## src/rtl/case_pkg.sv

```systemverilog
// rtl/case_pkg.sv - shared types, character constants and helpers for case_restore
//
// Purpose: state encoding for the sentence-case FSM, the ASCII constants it
// compares against, and pure character-class functions.
// Ports: none (package).

package case_pkg;

  typedef enum logic [1:0] {
    START = 2'd0,  // next letter is a sentence start: emit upper case
    MID   = 2'd1,  // inside a sentence: emit lower case
    PUNCT = 2'd2   // just saw a sentence terminator
  } case_state_e;

  localparam logic [7:0] CH_LF       = 8'h0A;
  localparam logic [7:0] CH_SPACE    = 8'h20;
  localparam logic [7:0] CH_DOT      = 8'h2E;
  localparam logic [7:0] CH_BANG     = 8'h21;
  localparam logic [7:0] CH_QUEST    = 8'h3F;
  localparam logic [7:0] CH_UPPER_A  = 8'h41;
  localparam logic [7:0] CH_UPPER_Z  = 8'h5A;
  localparam logic [7:0] CH_LOWER_A  = 8'h61;
  localparam logic [7:0] CH_LOWER_Z  = 8'h7A;
  localparam logic [7:0] CASE_OFFSET = 8'h20;

  function automatic logic is_upper(input logic [7:0] c);
    return (c >= CH_UPPER_A) && (c <= CH_UPPER_Z);
  endfunction

  function automatic logic is_lower(input logic [7:0] c);
    return (c >= CH_LOWER_A) && (c <= CH_LOWER_Z);
  endfunction

  function automatic logic is_term(input logic [7:0] c);
    return (c == CH_DOT) || (c == CH_BANG) || (c == CH_QUEST);
  endfunction

endpackage

```

## src/rtl/char_fifo.sv

```systemverilog
// rtl/char_fifo.sv - DEPTH x 8 circular-buffer FIFO
//
// Purpose: output queue between the case FSM and a possibly stalling sink.
// Ports:
//   i_clk            clock, rising edge
//   i_rst            asynchronous active-low reset
//   i_push, i_data   write one character (caller guarantees !o_full)
//   i_pop            drop the head entry (caller guarantees !o_empty)
//   o_data           head entry
//   o_full, o_empty  registered-count decodes

module char_fifo #(
  parameter int DEPTH = 4
) (
  input  logic       i_clk,
  input  logic       i_rst,
  input  logic       i_push,
  input  logic [7:0] i_data,
  input  logic       i_pop,
  output logic [7:0] o_data,
  output logic       o_full,
  output logic       o_empty
);

  localparam int AW = $clog2(DEPTH);
  localparam int CW = AW + 1;

  logic [7:0]    mem_q [DEPTH];
  logic [7:0]    mem_d [DEPTH];
  logic [AW-1:0] wr_ptr_q, wr_ptr_d;
  logic [AW-1:0] rd_ptr_q, rd_ptr_d;
  logic [CW-1:0] count_q,  count_d;

  always_comb begin
    mem_d    = mem_q;
    wr_ptr_d = wr_ptr_q;
    rd_ptr_d = rd_ptr_q;
    count_d  = count_q;

    if (i_push) begin
      mem_d[wr_ptr_q] = i_data;
      wr_ptr_d        = wr_ptr_q + AW'(1);  // power-of-two depth: wraps to 0
    end
    if (i_pop) begin
      rd_ptr_d = rd_ptr_q + AW'(1);
    end

    case ({i_push, i_pop})
      2'b10:   count_d = count_q + CW'(1);
      2'b01:   count_d = count_q - CW'(1);
      default: count_d = count_q;
    endcase
  end

  // Storage is reset too so the head reads 0x00 while the queue is empty.
  always_ff @(posedge i_clk or negedge i_rst) begin
    if (!i_rst) begin
      for (int i = 0; i < DEPTH; i++) begin
        mem_q[i] <= 8'h00;
      end
      wr_ptr_q <= '0;
      rd_ptr_q <= '0;
      count_q  <= '0;
    end else begin
      mem_q    <= mem_d;
      wr_ptr_q <= wr_ptr_d;
      rd_ptr_q <= rd_ptr_d;
      count_q  <= count_d;
    end
  end

  assign o_data  = mem_q[rd_ptr_q];
  assign o_full  = (count_q == CW'(DEPTH));
  assign o_empty = (count_q == '0);

endmodule

```

## src/rtl/case_restore.sv

```systemverilog
// rtl/case_restore.sv - sentence-case restorer for an all-capitals ASCII stream
//
// Purpose: capitalises the first letter of each sentence and lower-cases every
// other letter, queueing results in an output FIFO with ready/valid handshakes.
// Optional feature macro: CASE_RESTORE_STATS_EN adds o_sent_cnt.
// Ports:
//   i_clk                    clock, rising edge
//   i_rst                    asynchronous active-low reset
//   i_valid, i_char, o_ready upstream handshake (accept = i_valid && o_ready)
//   o_valid, o_char, i_ready downstream handshake (pop = o_valid && i_ready)
//   o_sent_cnt               (CASE_RESTORE_STATS_EN) saturating sentence-start count

module case_restore
  import case_pkg::*;
#(
  parameter int DEPTH = 4
) (
  input  logic        i_clk,
  input  logic        i_rst,
  input  logic        i_valid,
  input  logic [7:0]  i_char,
  output logic        o_ready,
  output logic        o_valid,
  output logic [7:0]  o_char,
  input  logic        i_ready
`ifdef CASE_RESTORE_STATS_EN
  ,
  output logic [15:0] o_sent_cnt
`endif
);

  case_state_e state_q, state_d;
  logic        fifo_full;
  logic        fifo_empty;
  logic        accept;
  logic        pop;
  logic        in_upper;
  logic        in_lower;
  logic        in_letter;
  logic [7:0]  out_char;

  // Handshake decodes come only from the registered FIFO count.
  assign o_ready = !fifo_full;
  assign o_valid = !fifo_empty;
  assign accept  = i_valid && o_ready;
  assign pop     = o_valid && i_ready;

  always_comb begin
    in_upper  = is_upper(i_char);
    in_lower  = is_lower(i_char);
    in_letter = in_upper || in_lower;

    out_char = i_char;
    if ((state_q == START) && in_lower) begin
      out_char = i_char - CASE_OFFSET;
    end else if ((state_q != START) && in_upper) begin
      out_char = i_char + CASE_OFFSET;
    end
  end

  always_comb begin
    state_d = state_q;
    if (accept) begin
      if (i_char == CH_LF) begin
        state_d = START;
      end else begin
        case (state_q)
          START: state_d = in_letter ? MID : START;
          MID:   state_d = is_term(i_char) ? PUNCT : MID;
          PUNCT: begin
            if (i_char == CH_SPACE) begin
              state_d = START;
            end else if (is_term(i_char)) begin
              state_d = PUNCT;
            end else begin
              // Terminator not followed by a space (e.g. "3.14"): not a sentence end.
              state_d = MID;
            end
          end
          default: state_d = START;
        endcase
      end
    end
  end

  always_ff @(posedge i_clk or negedge i_rst) begin
    if (!i_rst) begin
      state_q <= START;
    end else begin
      state_q <= state_d;
    end
  end

  char_fifo #(
    .DEPTH (DEPTH)
  ) u_fifo (
    .i_clk   (i_clk),
    .i_rst   (i_rst),
    .i_push  (accept),
    .i_data  (out_char),
    .i_pop   (pop),
    .o_data  (o_char),
    .o_full  (fifo_full),
    .o_empty (fifo_empty)
  );

`ifdef CASE_RESTORE_STATS_EN
  logic [15:0] sent_cnt_q, sent_cnt_d;

  always_comb begin
    sent_cnt_d = sent_cnt_q;
    if (accept && (state_q == START) && in_letter && (sent_cnt_q != 16'hFFFF)) begin
      sent_cnt_d = sent_cnt_q + 16'd1;
    end
  end

  always_ff @(posedge i_clk or negedge i_rst) begin
    if (!i_rst) begin
      sent_cnt_q <= 16'h0000;
    end else begin
      sent_cnt_q <= sent_cnt_d;
    end
  end

  assign o_sent_cnt = sent_cnt_q;
`endif

endmodule

```

## config.mk

```make
export PLATFORM = asap7
export DESIGN_NAME = case_restore
export DESIGN_NICKNAME = d
export VERILOG_FILES = /design/src/rtl/case_pkg.sv /design/src/rtl/char_fifo.sv /design/src/rtl/case_restore.sv
export SDC_FILE = /design/constraint.sdc
export NUM_CORES = 1
export LEC_CHECK = 0
export ABC_AREA = 1
export BUFFER_PORTS_ARGS = -buffer_cell BUFx4_ASAP7_75t_R
export CELL_PAD_IN_SITES_DETAIL_PLACEMENT = 0
export CELL_PAD_IN_SITES_GLOBAL_PLACEMENT = 1
export CORE_ASPECT_RATIO = 1.5
export CORE_MARGIN = 0.5
export CORE_UTILIZATION = 50
export CORNER = WC
export CTS_BUF_LIST = BUFx8_ASAP7_75t_R
export CTS_CLUSTER_DIAMETER = 20
export DETAILED_ROUTE_END_ITERATION = 16
export GPL_ROUTABILITY_DRIVEN = 0
export PLACE_DENSITY = 0.95
export SLEW_MARGIN = 40
export SYNTH_ARGS = -nofsm -noshare
export SYNTH_HDL_FRONTEND = slang
export SYNTH_SLANG_ARGS = --single-unit
```

## constraint.sdc

```tcl
# times in ps, capacitances in fF
create_clock -name i_clk -period 610 [get_ports i_clk]
set_input_delay 122 -clock i_clk [delete_from_list [all_inputs] [get_ports i_clk]]
set_output_delay 122 -clock i_clk [all_outputs]
set_load 1 [all_outputs]
```

Word-level counts from Yosys, hierarchy flattened. Index checks and enable logic that the tools add are counted.

Register bits: 41. Output and inout port bits: 10. Logic and storage cells: 63.

$add $sub $neg: 6. $lt $le $gt $ge: 7. Equal/unequal tests: 10. Muxes and demuxes: 14. Bitwise logic cells: 2. Reduce and logical (&&, ||, !) cells: 16.

Operators with widths (number): $mux 8 (5); $bwmux 32 (1); $eq 8x6->1 const B (4); $bmux 8 s2 (1); $demux 8 s2 (1); $ge 8x7->1 const B (2); $le 8x7->1 const B (2); $add 8x6->8 const B (1); $eq 8x4->1 const B (1); $sub 8x6->8 const B (1); $logic_and 1x1->1 (7); $ge 3x3->1 const B (2); $mux 2 (3); $not 2->3 (2); $pmux 2 s3 (1); $pmux 3 s2 (1); $add 2x1->2 const B (2); $eq 2x1->1 const B (2); $eq 2x2->1 const B (2); $reduce_bool 2->1 (2); $add 3x1->3 const B (1); $eq 3x3->1 const B (1); $logic_not 3->1 (1); $logic_or 1x1->1 (3); other kinds (5) (6).

Logic depth before layout (Yosys ltp).
Word-level depth: 7. Depth in mapped cells: 9.

Hierarchy. Synthesis repeated with hierarchy kept, for this count alone.

Cells, all modules: 261. Area, all modules: 36.902 um^2.

By module, submodules not included: char_fifo (instances 1, cells an instance 197, area each 30.312 um^2, sequential area each 14.784 um^2); case_restore (instances 1, cells an instance 64, area each 6.590 um^2, sequential area each 0.758 um^2).

Worst setup path before layout. Ideal clock, no wire load.

Path type: register to output. Start point: register u_fifo.rd_ptr_q[1]. End point: output port o_char[2]. Arrival: 304.8 ps. Path slack: 183.2 ps. Cell stages (with the launch flop): 6. Path buffers: 1. Cells stage by stage: DFFASRHQNx1 > INVx1 > BUFx2 > AO21x1 > AO21x1 > NAND2x1.

Longest elaborated chain between the ends: 4.

RTL lines: start, declared (RTL line char_fifo.sv:31) `logic [AW-1:0] rd_ptr_q, rd_ptr_d;`; start signal, assigned (RTL line char_fifo.sv:67) `rd_ptr_q <= rd_ptr_d;`; $not 2->3 (implied by the code) (RTL line char_fifo.sv:72) `assign o_data = mem_q[rd_ptr_q];`; $bmux 8 s2 (RTL line char_fifo.sv:72); $mux 8 (implied by the code) (2 in series) (RTL line char_fifo.sv:72); end, declared (RTL line case_restore.sv:24) `output logic [7:0] o_char,`.

Every way passes these cells. The select of a mux whose other input is x is not followed.

Worst setup path after layout.
Start point: register u_fifo.rd_ptr_q[1]. End point: output port o_char[6].

The elaborated chain is that of the path after synthesis.

==> results.md <==
* Outcome: completed
* Syn. warnings at 1
* Minimum clock period at 532.0 ps
* Buffers on Ports at 21
* Drt initial violations at 29
* Setup TNS at 0 ps
* Crit path depth at 7
* CP peak stage delay at 93 ps
* Post-route design area at 42.65 µm²
* Num ports at 22
* CP max stage cell: DFFASRHQNx1
* Global-route wire length before repair at 1023 µm
* Worst EP required at 488 ps
* Area delta synth->final at 17.14%
* Most frequent cells in the layout: AO21x1 (59), NOR2x1 (52), DFFASRHQNx1 (41), TIEHIx1 (41), NAND2x1 (24)
* DRT Pass-1 Iters at 3
* Syn Std Cell Area at 36.41 µm²
* Startpoint types: flip-flop
* Largest net degree at the start of global routing at 42
* FF-to-FF Start: u_fifo.count_q[0]$_DFFE_PN0P_
* Die X at between 7 and 8 µm
* Family with the most delay on the worst path: buffers and inverters
* R2R Setup Slk at 148 ps
* Hold Slack at 80.46 ps
* Worst Skew at 3.174 ps
* Vias at 2318
* Final core utilization at 60.14%
* Die area at slightly above 90 µm²
* Post-route DRC at 0
* Antenna diodes at 0
* Footprint of the multi-input gates at 17.90 µm²
* Vias/cell at 5.766
* Clock transition at path regs at 23 ps
* Final hold viol count at 0
* Clk sinks at 41
* CTS Buf Count at 5
* Power, Total at 374.1 µW
* Postcts setup bufs at 0
* Vias in the first global route at 2312
* Drt wl/cell at 1.512 µm
* CP max FO at 8
* Worst-case clock buffer depth at 2
* Reg2reg path depth at 7
* Die H at 11.45 µm
* CP Buf/Inv Count at 4
* Max Slew Vio Count at 0
* Most common cell after layout, fill and taps aside: AO21x1
* Register Area at 15.54 µm²
* Max-Cap Viols at 0
* H-Tree Depth at 2
* Ratio of cells with drive above 1 in the final layout at between 20% and 30%
* Post-CTS Hold Fix Bufs at 0
* Fmax at approximately 1.9 GHz
* Nets at 338
* Post-Syn Area per Cell at 0.1390 µm²
* Leakage at 0.3690 µW
* Peak supply drop at 0.002033 V
* Critical-path cell list: INVx1 -> BUFx3 -> BUFx3 -> AO21x1 -> AO21x1 -> NAND2x1 -> BUFx4
* Seq/Total Area, Yosys at 42.69%
* Initial core utilization at about half
* Worst EP arrival at 410 ps
* RSZ-0062 raised after global routing: no
* DP HPWL at 465.3 µm
* Worst-skew pair later-pin latency at 67 ps
* Yosys reg bits at 41
* Worst setup endpoint: o_char[6]
* Placed inst area at approximately 41 µm²
* Cells after Synth at 262
* Grt ovf at 0
* Core footprint at between 70 and 80 µm²
* Measured slew at the worst slew-check pin at 146.5 ps
* Routed wire length at 608 µm
* PostCTS Resize Cnt at 0
* Site Rows at 38
* Final setup viols at 0
* Fillers at 404
* All-Layer GR Usage at 9.021%
* Worst Hold Class: input pin to async pin
* Max_slew headroom at 54.21%
* Power density cells at 8773 nW/µm²
* Root buffer cell: BUFx8
* Routed Antenna Nets at 0
* Crit path kind: flip-flop to primary output
* Final worst path period share at 87.22%
* CTS tree: built
* CP endpoint kind: primary output
* Worst R2R End: u_fifo.mem_q[22]$_DFFE_PN0P_
* Setup crit start: u_fifo.rd_ptr_q[1]$_DFFE_PN0P_
* Synth unique cells at 26
cells in the mapped netlist, drive strengths merged:
cell	instances	area share [%]
AO21	62	15
TIEHI	1	0.12
AOI21	11	3.5
OAI21	4	1.3
AND2	5	1.2
OR3	1	0.24
AOI22	1	0.40
INV	16	1.9
OA21	3	0.84
NAND3	2	0.88
AND3	5	1.2
NOR3	1	0.44
XNOR2	2	0.88
NOR2	52	12
OR2	1	0.32
BUF	19	6.1
OAI22	1	0.40
NAND2	27	7.0
DFFASRHQN	41	43
XOR2	7	3.1
through the flow:
stage                     instances  setup WS, ps
after floorplan                 302         183.2
after global placement          382         137.2
after detailed placement        393         149.8
after CTS                       400         96.50
after global routing            402         65.46
final                           402         77.98
how the worst min path moves through the flow:
stage	start	cells past startpoint	slack, ps	endpoint
floorplan	state_q[1]$_DFFE_PN0P_	1	91	state_q[1]$_DFFE_PN0P_
global placement	state_q[1]$_DFFE_PN0P_	1	95	state_q[1]$_DFFE_PN0P_
detailed placement	state_q[1]$_DFFE_PN0P_	1	97	state_q[1]$_DFFE_PN0P_
CTS	i_rst	1	84	u_fifo.rd_ptr_q[0]$_DFFE_PN0P_
global route	i_rst	1	84	u_fifo.rd_ptr_q[0]$_DFFE_PN0P_
finish	i_rst	1	80	u_fifo.rd_ptr_q[0]$_DFFE_PN0P_
power breakdown:
part           switching (µW)  total, µW  internal [µW]
clock                    19.9       42.6           22.7
combinational            87.5        198            110
sequential               24.7        133            109
state kept, by name, summed over array words and instances (netlist names):
signal           flops
state_q              2
u_fifo.count_q       3
u_fifo.mem_q        32
u_fifo.rd_ptr_q      2
u_fifo.wr_ptr_q      2
worst reg2reg max path: stages, from the launching register on:
cell         delay (ps)
DFFASRHQNx1         117
NAND2x2              36
OA21x2               69
AND3x1               60
BUFx3                41
BUFx3                37
BUFx3                39
AO21x1               34
metal layers:
layer	wire, µm	part of all wire (%)	vias up	track usage (%)
M7	0	0	-	0
M6	0	0	0	0
M5	17	2.8	0	2.697
M4	40	6.6	21	1.638
M3	363	60	115	21.20
M2	187	31	1254	17.69
M1	-	-	928	-
cell type report:
class,count,area share (%)
clock buffer,5,2.051
clock inverter,2,0.3077
inverter,16,1.641
multi-input combinational,185,41.98
sequential,41,36.44
tap,76,5.197
tie,41,4.205
timing repair buffer,36,8.171
cells by family after synthesis:
family / after synthesis / synth area share, %
other: 1 / 0.1201
buffers and inverters: 35 / 8.010
XOR/XNOR: 9 / 3.965
AND/OR/NAND/NOR: 94 / 23.75
AO/OA/AOI/OAI: 82 / 21.47
flip-flops: 41 / 42.69
Note: power is estimated with default switching activity, not from simulation.
